## src/rtl/clk_div_ctrl_if.sv

```systemverilog
// Request bus for clk_div_ctrl: two requesters, each with a valid bit and a
// divide ratio, sharing one per-requester ready vector.
//   req_valid [1:0]      bit i asserted by requester i while its ratio is offered
//   req_ready [1:0]      bit i high when requester i is being accepted
//   req_div0  [DIV_W-1:0] ratio offered by requester 0
//   req_div1  [DIV_W-1:0] ratio offered by requester 1
interface clk_div_ctrl_if #(
  parameter int unsigned DIV_W = 32
);
  logic [1:0]       req_valid;
  logic [1:0]       req_ready;
  logic [DIV_W-1:0] req_div0;
  logic [DIV_W-1:0] req_div1;

  modport master (
    output req_valid,
    output req_div0,
    output req_div1,
    input  req_ready
  );

  modport slave (
    input  req_valid,
    input  req_div0,
    input  req_div1,
    output req_ready
  );
endinterface

```

## src/rtl/clk_div_ctrl.sv

```systemverilog
// Clock divider ratio controller. Arbitrates two requesters (round-robin),
// then applies the accepted ratio to the divider on the next rising edge of
// the divided clock, or after TIMEOUT cycles if no edge arrives.
//   clk      system clock, rising edge
//   rst      synchronous active-high reset
//   bus      request bus (valid/ready/ratio per requester), slave side
//   clk_div  divided-clock feedback, synchronous to clk
//   div      registered divide ratio driven to the divider
//   busy     a ratio change is pending
//   done     one-cycle pulse per requester when its change is applied
//   err      one-cycle pulse per requester when its ratio (0) is rejected
//   tmo      one-cycle pulse, alongside done, when the apply was forced
module clk_div_ctrl #(
  parameter int unsigned DIV_W    = 32,
  parameter int unsigned DIV_INIT = 1,
  parameter int unsigned TIMEOUT  = 1024
) (
  input  logic             clk,
  input  logic             rst,
  clk_div_ctrl_if.slave    bus,
  input  logic             clk_div,
  output logic [DIV_W-1:0] div,
  output logic             busy,
  output logic [1:0]       done,
  output logic [1:0]       err,
  output logic             tmo
);

  localparam int unsigned TMR_W = (TIMEOUT > 2) ? $clog2(TIMEOUT) : 1;
  localparam logic [TMR_W-1:0] TMR_LAST = TMR_W'(TIMEOUT - 1);

  typedef enum logic {
    IDLE,
    WAIT_EDGE
  } state_t;

  state_t           state_q, state_d;
  logic [DIV_W-1:0] div_q, div_d;
  logic [DIV_W-1:0] pend_q, pend_d;
  logic             id_q, id_d;
  logic [TMR_W-1:0] timer_q, timer_d;
  logic             rr_last_q, rr_last_d;
  logic [1:0]       done_q, done_d;
  logic [1:0]       err_q, err_d;
  logic             tmo_q, tmo_d;
  logic             clk_div_q;

  logic             grant;
  logic [1:0]       ready;
  logic             hs;
  logic [DIV_W-1:0] hs_ratio;
  logic             div_rise;

  // Round-robin grant: with both requesters valid, the one not granted
  // last wins; otherwise whichever is valid.
  always_comb begin
    grant = 1'b0;
    case (bus.req_valid)
      2'b10:   grant = 1'b1;
      2'b11:   grant = ~rr_last_q;
      default: grant = 1'b0;
    endcase
  end

  always_comb begin
    ready = '0;
    if (state_q == IDLE && !rst && |bus.req_valid) begin
      ready[grant] = 1'b1;
    end
  end

  assign bus.req_ready = ready;
  assign hs            = |(bus.req_valid & ready);
  assign hs_ratio      = grant ? bus.req_div1 : bus.req_div0;
  assign div_rise      = clk_div & ~clk_div_q;

  always_comb begin
    state_d   = state_q;
    div_d     = div_q;
    pend_d    = pend_q;
    id_d      = id_q;
    timer_d   = timer_q;
    rr_last_d = rr_last_q;
    done_d    = '0;
    err_d     = '0;
    tmo_d     = 1'b0;
    case (state_q)
      IDLE: begin
        if (hs) begin
          rr_last_d = grant;
          id_d      = grant;
          if (hs_ratio == '0) begin
            err_d[grant] = 1'b1;
          end else if (hs_ratio == div_q) begin
            done_d[grant] = 1'b1;
          end else begin
            state_d = WAIT_EDGE;
            pend_d  = hs_ratio;
            timer_d = '0;
          end
        end
      end
      WAIT_EDGE: begin
        // An edge coinciding with the last timer count counts as an edge,
        // so tmo only fires when no edge was seen.
        if (div_rise || timer_q == TMR_LAST) begin
          div_d        = pend_q;
          done_d[id_q] = 1'b1;
          tmo_d        = ~div_rise;
          state_d      = IDLE;
        end else begin
          timer_d = timer_q + TMR_W'(1);
        end
      end
      default: state_d = IDLE;
    endcase
  end

  always_ff @(posedge clk) begin
    if (rst) begin
      state_q <= IDLE;
    end else begin
      state_q <= state_d;
    end
  end

  always_ff @(posedge clk) begin
    if (rst) begin
      div_q     <= DIV_W'(DIV_INIT);
      pend_q    <= '0;
      id_q      <= 1'b0;
      timer_q   <= '0;
      rr_last_q <= 1'b1;
      done_q    <= '0;
      err_q     <= '0;
      tmo_q     <= 1'b0;
      clk_div_q <= 1'b0;
    end else begin
      div_q     <= div_d;
      pend_q    <= pend_d;
      id_q      <= id_d;
      timer_q   <= timer_d;
      rr_last_q <= rr_last_d;
      done_q    <= done_d;
      err_q     <= err_d;
      tmo_q     <= tmo_d;
      clk_div_q <= clk_div;
    end
  end

  assign div  = div_q;
  assign busy = (state_q == WAIT_EDGE);
  assign done = done_q;
  assign err  = err_q;
  assign tmo  = tmo_q;

endmodule

```

## src/flat_wrapper.sv

```systemverilog
// flat-port wrapper written by rule: the top's interface ports become plain ports
module clk_div_ctrl_flat 
#(
  parameter int unsigned DIV_W    = 32,
  parameter int unsigned DIV_INIT = 1,
  parameter int unsigned TIMEOUT  = 1024
)
  (clk, rst, clk_div, div, busy, done, err, tmo, bus_req_valid, bus_req_div0, bus_req_div1, bus_req_ready);
  clk_div_ctrl_if #(.DIV_W(DIV_W)) bus_i ();
  input  logic clk;
  input  logic rst;
  input  logic clk_div;
  output logic [DIV_W-1:0] div;
  output logic busy;
  output logic [1:0] done;
  output logic [1:0] err;
  output logic tmo;
  input wire logic [$bits(bus_i.req_valid)-1:0] bus_req_valid;
  input wire logic [$bits(bus_i.req_div0)-1:0] bus_req_div0;
  input wire logic [$bits(bus_i.req_div1)-1:0] bus_req_div1;
  output wire logic [$bits(bus_i.req_ready)-1:0] bus_req_ready;
  assign bus_i.req_valid = bus_req_valid;
  assign bus_i.req_div0 = bus_req_div0;
  assign bus_i.req_div1 = bus_req_div1;
  assign bus_req_ready = bus_i.req_ready;
  clk_div_ctrl #(.DIV_W(DIV_W), .DIV_INIT(DIV_INIT), .TIMEOUT(TIMEOUT)) u_core (.clk(clk), .rst(rst), .bus(bus_i), .clk_div(clk_div), .div(div), .busy(busy), .done(done), .err(err), .tmo(tmo));
endmodule
```

## config.mk

```make
export PLATFORM = ihp-sg13g2
export DESIGN_NAME = clk_div_ctrl_flat
export DESIGN_NICKNAME = d
export VERILOG_FILES = /design/src/rtl/clk_div_ctrl_if.sv /design/src/rtl/clk_div_ctrl.sv /design/src/flat_wrapper.sv
export SDC_FILE = /design/constraint.sdc
export NUM_CORES = 1
export LEC_CHECK = 0
export BUFFER_PORTS_ARGS = -buffer_cell sg13g2_buf_2
export CORE_MARGIN = 24
export CORE_UTILIZATION = 57
export DETAILED_ROUTE_END_ITERATION = 8
export PLACE_DENSITY = 0.78
export SETUP_SLACK_MARGIN = 0.4
export SLEW_MARGIN = 15
export SYNTH_ARGS = -nofsm -noshare
export SYNTH_HDL_FRONTEND = slang
export SYNTH_SLANG_ARGS = --single-unit
```

## constraint.sdc

```tcl
create_clock -name clk -period 2.6 [get_ports clk]
set_clock_uncertainty 0.2 [all_clocks]
set_input_delay 0.52 -clock clk [delete_from_list [all_inputs] [get_ports clk]]
set_output_delay 0.52 -clock clk [all_outputs]
set_load 0.02 [all_outputs]
```

# Yosys cells after proc, flatten, opt, wreduce, memory -nomap -nowiden
# Cells that the tools add are included.
[classes]
n_addsub = 1
order_cmp = 4
n_eq_ne = 8
n_mux = 22
bitwise = 10
n_reduce_logical = 15
[op_table]
columns = ["op", "count"]
rows = [
  ["10-bit 2-to-1 mux", 4],
  ["32-bit equality test", 1],
  ["32-bit zero test", 1],
  ["32-bit 2-to-1 mux", 1],
  ["10-bit one-hot mux with 2 select lines", 1],
  ["10-bit by 1-bit adder with 10-bit output (second input constant)", 1],
  ["10-bit equality test (second input constant)", 1],
  ["2-bit 2-to-1 mux", 5],
  ["1-bit inverter", 8],
  ["4-bit AND reduction", 2],
  ["1-bit 2-to-1 mux", 6],
  ["2-bit != test (second input constant)", 3],
  ["2-bit equality test (second input constant)", 2],
  ["1-bit logical AND", 4],
  ["1-bit by 2-bit less-than comparator with 1-bit output (second input constant)", 2],
  ["1-bit one-hot mux with 2 select lines", 2],
  ["2-bit one-hot mux with 2 select lines", 1],
  ["2-bit AND reduction", 2],
  ["2-bit OR reduction", 2],
  ["4-bit OR reduction", 1],
  ["3-bit OR reduction", 1],
  ["2-bit bitwise AND", 1],
  ["1-bit demux with 1-bit select", 2],
  ["1-bit greater-or-equal comparator (second input constant)", 2],
  ["4 further kinds", 4],
]
[word_totals]
reg_bits = 83
in_bits = 69

# Longest topological paths before layout
# Gate-level depths: netlist of the first run.
[logic_depth]
word_depth = 11
mapped_depth = 12
ltp_nobuf = 7

# Least setup slack after synthesis of the first run
# No wires, ideal clock.
[synth_path]
path_kind = "input port to flip-flop"
start = "input port bus_req_valid[0]"
end = "register u_core.pend_q[12]"
setup_ns = 0.122
t_arrival_ns = 1.864
required_ns = 2.278
slack_ns = 0.415
path_stages = 11
path_cell_list = "buf_16 > and2_2 > buf_8 > o21ai_1 > a21o_1 > nand4_1 > nor4_2 > a21o_1 > buf_8 > buf_16 > mux2_1"
[synth_via]
elab_chain_len = 10
[synth_rtl]
columns = ["item", "line_no", "text"]
rows = [
  ["from (decl)", "flat_wrapper.sv:18", "input wire logic [$bits(bus_i.req_valid)-1:0] bus_req_valid;"],
  ["2-bit equality test", "clk_div_ctrl.sv:58", "case (bus.req_valid)"],
  ["1-bit one-hot mux with 2 select lines", "clk_div_ctrl.sv:58", ""],
  ["1-bit by 2-bit less-than comparator with 1-bit output (implied by the code) or 1-bit greater-or-equal comparator (tied branches)", "clk_div_ctrl.sv:68", "ready[grant] = 1'b1;"],
  ["1-bit logical AND (implied by the code)", "clk_div_ctrl.sv:68", ""],
  ["1-bit 2-to-1 mux (implied by the code)", "clk_div_ctrl.sv:68", ""],
  ["1-bit demux with 1-bit select", "clk_div_ctrl.sv:68", ""],
  ["2-bit 2-to-1 mux", "clk_div_ctrl.sv:67", "if (state_q == IDLE && !rst && |bus.req_valid) begin"],
  ["2-bit bitwise AND", "clk_div_ctrl.sv:73", "assign hs = |(bus.req_valid & ready);"],
  ["2-bit OR reduction", "clk_div_ctrl.sv:73", ""],
  ["4-bit AND reduction (no source line)", "n/a", ""],
  ["to (signal assigned)", "clk_div_ctrl.sv:140", "pend_q <= pend_d;"],
  ["to (decl)", "clk_div_ctrl.sv:39", "logic [DIV_W-1:0] pend_q, pend_d;"],
]
# Several ways; a longest one is shown, not always the timed one.
# A chain may end at the register's enable or synchronous reset.

# Final worst setup path of the first run
[layout_path]
start = "input port bus_req_valid[0]"
end = "output port bus_req_ready[1]"
[layout_via]
elab_chain_len = 7
[layout_rtl]
columns = ["item", "line_no", "text"]
rows = [
  ["2-bit equality test", "clk_div_ctrl.sv:58", ""],
  ["1-bit one-hot mux with 2 select lines", "clk_div_ctrl.sv:58", ""],
  ["1-bit by 2-bit less-than comparator with 1-bit output (implied by the code) or 1-bit greater-or-equal comparator (tied branches)", "clk_div_ctrl.sv:68", ""],
  ["1-bit logical AND (implied by the code)", "clk_div_ctrl.sv:68", ""],
  ["1-bit 2-to-1 mux (implied by the code)", "clk_div_ctrl.sv:68", ""],
  ["1-bit demux with 1-bit select", "clk_div_ctrl.sv:68", ""],
  ["2-bit 2-to-1 mux *", "clk_div_ctrl.sv:67", ""],
  ["to (decl)", "flat_wrapper.sv:21", "output wire logic [$bits(bus_i.req_ready)-1:0] bus_req_ready;"],
]
# Mark *: on every way between the ends. The rest lies on a longest branch, timed or not.

==> results of run 1 <==
[through the flow]
stage	utilization [%]	hold slack [ns]	cell area (um2)	std cells
after floorplan	-	0.0634	10200	684
after global placement	68.0	0.0790	11000	805
after detailed placement	68.0	0.0847	11000	805
after CTS	70.9	0.0933	11500	836
after global routing	71.2	0.104	11500	841
final	71.2	0.0903	11500	841
[worst max-delay path: stages]
cell and delay, ns:
buf_2 0.11, and2_2 0.13, nor2_2 0.11, buf_4 0.15, buf_1 0.09, nand3_1 0.13
inv_1 0.06, buf_2 0.11
[final cells by class]
cell class                 count  area, um2
tie                           83        602
multi-input combinational    462       4860
sequential                    83       4070
inverter                      22        127
clock buffer                  17        392
timing repair buffer         161       1390
clock inverter                13       70.8
fill                         798       4660
[synthesized netlist by cell type, types with 15 or more instances]
master	n	area, um2
a21oi_1	58	526
buf_1	15	109
dfrbpq_1	83	4070
inv_1	20	109
mux2_1	42	762
nand2_1	82	595
nand2b_1	35	318
nand3_1	25	227
nand4_1	15	163
nor2b_1	53	481
nor4_1	28	305
o21ai_1	23	209
xor2_1	16	232
[worst max-delay path by stage]
stage | to | start | cells past startpoint | slack, ns
floorplan | u_core.pend_q[12] | bus_req_valid[0] | 11 | 0.41
global placement | u_core.pend_q[1] | bus_req_valid[0] | 10 | 0.11
detailed placement | u_core.pend_q[1] | bus_req_valid[0] | 10 | 0.08
CTS | u_core.pend_q[1] | u_core.rr_last_q | 9 | 0.41
global route | u_core.pend_q[25] | bus_req_valid[1] | 10 | 0.40
finish | bus_req_ready[1] | bus_req_valid[0] | 8 | 0.47
[per-layer routing]
metal,routed length [um],global-route usage (%),vias to the layer above
Metal5,71,0,-
Metal1,-,-,2544
Metal2,11900,25.7,2311
Metal4,1190,0.632,6
Metal3,10600,16.1,183
[kinds of logic (layout without fill, tap and decap cells)]
group                     Yosys count  count (layout)  share of synthesized area [%]
AOI/OAI and AO/OA                 104             104                           10.7
xor gates and xnor gates           21              21                           3.17
buffers and inverters              56             213                           7.10
DFF                                83              83                           42.3
muxes                              53              53                           10.2
other                               1              83                         0.0755
and+or+nand+nor                   284             284                           26.5
[power breakdown]
group / internal [mW] / switching (mW) / total, mW
registers: 1.81 / 0.0295 / 1.83
clock network: 0.479 / 0.362 / 0.841
logic: 0.172 / 0.190 / 0.362
total: 2.46 / 0.581 / 3.04
[registers in the layout, summed over array words and instances (netlist names)]
signal / count
u_core.timer_q: 10
u_core.tmo: 1
u_core.busy: 1
u_core.pend_q: 32
u_core.clk_div_q: 1
u_core.done: 2
u_core.div: 32
u_core.err: 2
u_core.rr_last_q: 1
u_core.id_q: 1
[repair_timing]
action | 4_1_cts | 5_1_grt
endpoints found under the hold margin | 0 | 0
setup endpoints to repair | 1 | 32
pin swaps | 0 | 2
gates resized for setup | 0 | 4
setup buffers | 1 | 5
==> flow_summary.toml, run 1 <==
[sta]
fanout_violations = 1
rsz0062_at_grt = "no"
fin_crit_sh_pct = 82.0
slew-limit-headroom_pct = 85.1
fin_tns_setup_ns = 0
fin_crit_ns = 2.13
hold_viol_final = 0
worst_pin_slew_ns = 0.374
setup_viol = 0
slew_viol_final = 0
max_freq_mhz = 469
fin_ws_ns = 0.468

[logic_synthesis]
yosysSeqAreaShare_pct = 42.3
ys_dominant_reg_cell = "dfrbpq_1"
yosys_warnings = 1
syn_area_mm2 = 0.00961
synth-seq-cells = 83
syn_area_per_cell_um2 = 16.0
synthCells = 602
ys_types = 39

[drt]
wire_per_inst_um = 28.2
viasPerCell = 6.00
drt_first_pass_iters = 5
drtAntennaViolNets = 0
drtIter0Drc = 329
drc = 0
routed_wl_mm = 23.7
vias = 5044

[finish]
final_layout_size_suffix_gt1_share_pct = 18.4
syn_to_final_growth_pct = 19.7
mostFrequentLayoutCells = "buf_2, tiehi, nand2_1, dfrbpq_1, a21oi_1"
final_common_cell = "buf_2"
antenna_cells = 0
final_nets = 899

[min_path]
min_from = "u_core.pend_q[11]"
min_to = "u_core.div[11]"
min_path_cells = 2
worstHoldPathType = "reg2reg"

[floorplan]
fp.dieArea_mm2 = 0.0316
fp.dieH_um = 178
io_pins = 109
n_tap_cell = 0
initial_core_util_pct = 59.5
coreArea_mm2 = 0.0162
num_rows = 33
die_w_um = 178

[worst_setup_path]
required_ns = 1.88
path_class = "in2out"
reg2reg_slack_ns = 0.53
cp_data_arrival_time_ns = 1.41
timing.rr.end = "u_core.pend_q[25]"
start_kind = "input port"
cp-end-kind = "primary output"
path_max_fanout = 8
r2r_start = "u_core.rr_last_q"
r2r_cells = 9

[clock_tree]
cts_max_level = 4
cts_sinks = 83
cts_tree = "done"
clk_latency_ns = 0.34
clock_path_buffers = 2
cts_root_buf = "buf_4"
numCtsBuffers = 17
clkSlewWorstSetupHoldPaths_ns = 0.04
cts_hold_buf = 0

[power]
totalPowerFinal_mw = 3.04
p_leak_nw = 348
power_density_mw_per_mm2 = 264
irDropWorstVdd_mv = 11.2

[grt]
grt_max_degree = 17
grt_pass1_wl_mm = 36.4
antenna_found_initial = 0
grt-ovfl-total = 0
grt_pass1_vias = 5211
grtUsageTotal_pct = 10.3

[place]
placement.io_buffers = 108
place_ws_ns = 0.0768
gp_congestion = 0.564
dp_hpwl_mm = 19.7

[outcome]
violations = "fanout limit"
status = "complete, but fails checks"

[run]
cap_violations = 0
No activity file was read; power rests on OpenSTA's default activity.
==> inputs of run 2 (changes only) <==
Clock period 2.6 ns to 2 ns, I/O delays scaled along.
==> run 2 against run 1 <==
  * The flow still finishes with violations (fanout limit)
  * Non-clock buffer count is 93 higher
  * Cell count up 11%
  * Sequential share of layout area down 3.1 points
  * Core utilization increased by 6.9 points
  * Sequential cell count unchanged
  * Die area did not move
  * Sequential power up 30%
  * Register-to-register slack got worse by 0.49 ns
  * Critical path type is now reg2reg
  * Critical path depth rose by 3
==> flow_summary.toml, run 2 (synthesis results as in run 1) <==
[power]
irDropWorstVdd_mv = 5.16
p_leak_nw = 304
p_seq_share_pct = 58.8
p_int_mw = 3.26
power_frac_comb_pct = 14.1
power_density_mw_per_mm2 = 321
pwr-share-clk_pct = 27.0
power_switching_mw = 0.791
swShare_pct = 19.5

[clock_tree]
clkSlewWorstSetupHoldPaths_ns = 0.04
cts_max_level = 4
cts_hold_buf = 0
numCtsBuffers = 17
cts_sinks = 83
cts_tree = "done"
cts_root_buf = "buf_4"
clk_latency_ns = 0.33
clock_path_buffers = 2

[finish]
stdcell_count = 934
syn_to_final_growth_pct = 31.4
final_common_cell = "buf_2"
antenna_cells = 0
multi_input_area_mm2 = 0.00496
regArea_mm2 = 0.00408
final_nets = 992
final_layout_size_suffix_gt1_share_pct = 22.3
stdcell_area_mm2 = 0.0126
mostFrequentLayoutCells = "buf_2, buf_1, tiehi, nand2_1, dfrbpq_1"
fillers = 712

[floorplan]
fp.dieH_um = 178
io_pins = 109
die_w_um = 178
n_tap_cell = 0
num_rows = 33
fp.dieArea_mm2 = 0.0316
initial_core_util_pct = 59.5
coreArea_mm2 = 0.0162

[run]
cap_violations = 0

[grt]
use_metal2_pct = 27.6
grt_pass1_wl_mm = 38.4
grt_max_degree = 17
grtUsagemetal3_pct = 16.6
grt_pass1_vias = 5481
grtUsageTotal_pct = 10.9
grt-ovfl-total = 0
grt_util_metal4_pct = 0.503
grt_busiest_layer = "Metal2"
antenna_found_initial = 0

[drt]
drtIter0Drc = 528
drtAntennaViolNets = 0
wire_per_inst_um = 27.4
routed_wl_mm = 25.6
drc = 0
viasPerCell = 5.98
vias = 5583
wl_metal2_mm = 12.8
route.metal3.wl_mm = 10.8
dr_wl_metal4_mm = 1.90
drt_first_pass_iters = 4

[outcome]
status = "complete, but fails checks"
violations = "fanout limit"

[sta]
fanout_violations = 1
fin_crit_ns = 1.96
rsz0062_at_grt = "yes"
hold-worst-slack_ns = 0.0273
worst_pin_slew_ns = 0.264
fin_tns_setup_ns = 0
hold_viol_final = 0
slew_viol_final = 0
max_freq_mhz = 511
fin_crit_sh_pct = 97.8
setup_viol = 0
slew-limit-headroom_pct = 89.5
fin_ws_ns = 0.0445

[worst_setup_path]
path_max_fanout = 7
cp_data_arrival_time_ns = 1.97
start_kind = "flop"
crit_slowest_cell = "and4_1"
max_stage_delay_ns = 0.22
cp-end-kind = "flop"
cp_cell_sequence = "buf_2 -> nand2_2 -> nand2_2 -> buf_1 -> mux2_1 -> a221oi_1 -> and4_1 -> a21o_2 -> buf_8 -> buf_8 -> mux2_1"
path_class = "reg2reg"
required_ns = 2.01

[place]
gp_congestion = 0.552
placement.io_buffers = 108
postPlaceCellArea_mm2 = 0.0117
place_ws_ns = -0.204
placed_cells_incl_taps = 881
dp_hpwl_mm = 20.5

[min_path]
worstHoldPathType = "in2reg"
==> run 2: cell count changes in the layout (fill, tap and decap cells not counted), sizes merged <==
| cell | change |
|---|---|
| buf | +93 |
==> run 2: repair_timing <==
action,CTS,global route
setup buffers,15,8
pin swaps,8,11
resized for setup,31,25
endpoints found under the setup margin,76,76
==> run 2: routing by layer <==
layer	vias to the layer above	part of all wire (%)
Metal5	-	0.42
Metal4	17	7.4
Metal3	286	42
Metal2	2540	50
Metal1	2740	-
==> run 2: path summary, 6_finish.rpt <==
check,from,end,slack [ns],depth (start not counted)
worst max-delay path,u_core.rr_last_q,u_core.pend_q[13],0.04,11
worst min-delay path,clk_div,u_core.clk_div_q,0.03,2
worst max register to register,u_core.rr_last_q,u_core.pend_q[13],0.04,11
worst min register to register,u_core.pend_q[14],u_core.div[14],0.09,2
==> run 2: worst max-delay path: cells and delay by family, from the launching register on <==
kind	cells	cell delay [ns]
multiplexers	2	0.34
flip-flops	1	0.20
buffers and inverters	4	0.37
AO/OA/AOI/OAI	2	0.30
AND/OR/NAND/NOR	3	0.43
==> run 2: stage by stage <==
| step | utilization (%) | power [mW] |
|---|---|---|
| floorplan | - | 2.74 |
| global placement | 72.1 | 2.90 |
| detailed placement | 72.1 | 2.92 |
| CTS | 76.8 | 4.03 |
| global route | 78.1 | 4.18 |
| finish | 78.1 | 4.05 |
==> run 2: power by group through the flow <==
stage          combinational, mW  clock [mW]  sequential [mW]
6_report                   0.573        1.10             2.38
5_1_grt                    0.616        1.18             2.39
4_1_cts                    0.537        1.11             2.38
3_5_place_dp               0.510           0             2.41
3_3_place_gp               0.499           0             2.40
2_1_floorplan              0.337           0             2.40
==> run 2: final cells by class <==
class                      instances  area share [%]
multi-input combinational        462            39.3
sequential                        83            32.3
timing repair buffer             254            18.9
tie                               83            4.77
clock buffer                      17            3.10
inverter                          22            1.06
clock inverter                    13           0.560
==> inputs of run 3 (changes only) <==
==> constraint.sdc (replaced) <==
create_clock -name clk -period 2 [get_ports clk]
set_clock_uncertainty 0.2 [all_clocks]
set_input_delay 0.1 -clock clk [delete_from_list [all_inputs] [get_ports clk]]
set_output_delay 0.1 -clock clk [all_outputs]
set_load 0.02 [all_outputs]
==> run 3 against run 2 <==
  * The flow still finishes with violations (fanout limit)
  * Cell count rose by 0.54%
  * Global-route usage is 0.88 points higher
  * Register-to-register slack about the same
  * Die area stayed put
  * Clock-buffer cell count is the same
  * Sequential cell count is the same
  * Critical endpoint is now u_core.timer_q[6]
  * Largest cell class unchanged
  * Largest power group unchanged
  * Highest routed layer unchanged
==> flow_summary.toml, run 3 (synthesis results as in run 1) <==
[worst_setup_path]
cp_cell_sequence = "and2_2 -> buf_8 -> o21ai_1 -> a21o_1 -> nand4_1 -> nor4_2 -> buf_1 -> buf_8 -> a21oi_2 -> buf_1 -> o21ai_1"
path_max_fanout = 8
required_ns = 1.98
max_stage_delay_ns = 0.20
crit_slowest_cell = "dfrbpq_2"
cp-end-kind = "flop"
path_buf_inv = 4
crit_family = "compound AO/OA/AOI/OAI gates"
path_class = "reg2reg"
start_kind = "flop"
cp_data_arrival_time_ns = 1.94

[outcome]
violations = "fanout limit"
status = "complete, but fails checks"

[finish]
mostFrequentLayoutCells = "buf_2, tiehi, nand2_1, dfrbpq_1, dlygate4sd3_1"
regArea_mm2 = 0.00409
finish.utilization_pct = 82.3
antenna_cells = 0
final_common_cell = "buf_2"
fillers = 596
final_nets = 997
syn_to_final_growth_pct = 38.3
final_layout_size_suffix_gt1_share_pct = 21.9
multi_input_area_mm2 = 0.00495
stdcell_count = 939

[drt]
viasPerCell = 6.13
routed_wl_mm = 27.7
vias = 5760
drt_first_pass_iters = 5
drc = 0
wire_per_inst_um = 29.5
drtIter0Drc = 476
drtAntennaViolNets = 0

[sta]
max_freq_mhz = 510
setup_viol = 0
worst_pin_slew_ns = 0.371
hold_viol_final = 0
fanout_violations = 1
fin_crit_sh_pct = 98.0
fin_crit_ns = 1.96
slew-limit-headroom_pct = 85.2
rsz0062_at_grt = "yes"
slew_viol_final = 0

[grt]
grt_pass1_vias = 5746
grt_pass1_wl_mm = 41.3
grtUsageTotal_pct = 11.7
grt-ovfl-total = 0
grt_max_degree = 17
antenna_found_initial = 0

[clock_tree]
cts_root_buf = "buf_4"
cts_max_level = 4
numCtsBuffers = 17
clkSlewWorstSetupHoldPaths_ns = 0.04
cts_sinks = 83
cts_tree = "done"
clk_latency_ns = 0.34
clock_path_buffers = 2

[power]
irDropWorstVdd_mv = 10.5
p_leak_nw = 292
power_density_mw_per_mm2 = 311

[floorplan]
io_pins = 109
n_tap_cell = 0
num_rows = 33
die_w_um = 178
fp.dieArea_mm2 = 0.0316
coreArea_mm2 = 0.0162
fp.dieH_um = 178
initial_core_util_pct = 59.5

[min_path]
worstHoldPathType = "in2reg"

[place]
dp_hpwl_mm = 20.0
placement.io_buffers = 108
gp_congestion = 0.541
placed_cells_incl_taps = 817

[run]
cap_violations = 0
[run 3: cell count changes in the layout (fill, tap and decap cells not counted), sizes merged]
cell | before | now
buf | 271 | 209
dlygate4sd3 | 0 | 67
[run 3: layout make-up]
| class | count | share of cell area, % |
|---|---|---|
| multi-input combinational | 462 | 37.2 |
| sequential | 83 | 30.7 |
| timing repair buffer | 259 | 23.1 |
| tie | 83 | 4.53 |
| clock buffer | 17 | 2.95 |
| inverter | 22 | 0.955 |
| clock inverter | 13 | 0.532 |
[run 3: what timing repair did]
action | CTS | global route
endpoints found under the setup margin | 68 | 78
setup buffers | 17 | 8
hold endpoints to repair | 54 | 1
hold buffers | 65 | 2
pin swaps | 18 | 9
resized for setup | 55 | 19
[run 3: path summary, 6_finish.rpt]
path / start / endpoint / slack (ns) / cells after the start
worst max register to register: u_core.rr_last_q / u_core.timer_q[6] / 0.04 / 11
worst min-delay path: bus_req_valid[1] / u_core.pend_q[26] / 0.08 / 5
worst max-delay path: u_core.rr_last_q / u_core.timer_q[6] / 0.04 / 11
worst min register to register: u_core.pend_q[3] / u_core.div[3] / 0.09 / 2
[run 3: metrics by stage]
stage | setup WS, ns | cell area [um2] | hold WS, ns | setup TNS [ns] | total power, mW
2_1_floorplan | 0.167 | 10200 | -0.00987 | 0 | 2.73
3_3_place_gp | 0.00111 | 11100 | 0.0613 | 0 | 2.86
3_5_place_dp | -0.0652 | 11100 | 0.0660 | -0.844 | 2.88
4_1_cts | 0.142 | 13100 | -0.0860 | 0 | 4.11
5_1_grt | -0.00968 | 13300 | 0.0797 | -0.0177 | 4.27
6_report | 0.0406 | 13300 | 0.0771 | 0 | 4.14
[run 3: worst min-delay path: stages]
cell,delay (ns)
buf_2,0.10
inv_4,0.07
o21ai_1,0.09
a21oi_1,0.09
mux2_1,0.10
[run 3: routing by layer]
layer   track usage [%]  routed length [um]
Metal2             30.0               13800
Metal3             17.2               11500
Metal4             1.35                2230
Metal5                0                  79
[run 3: where the power goes]
part	internal, mW	switching (mW)
Sequential	2.35	0.0405
Clock	0.623	0.478
Combinational	0.358	0.290
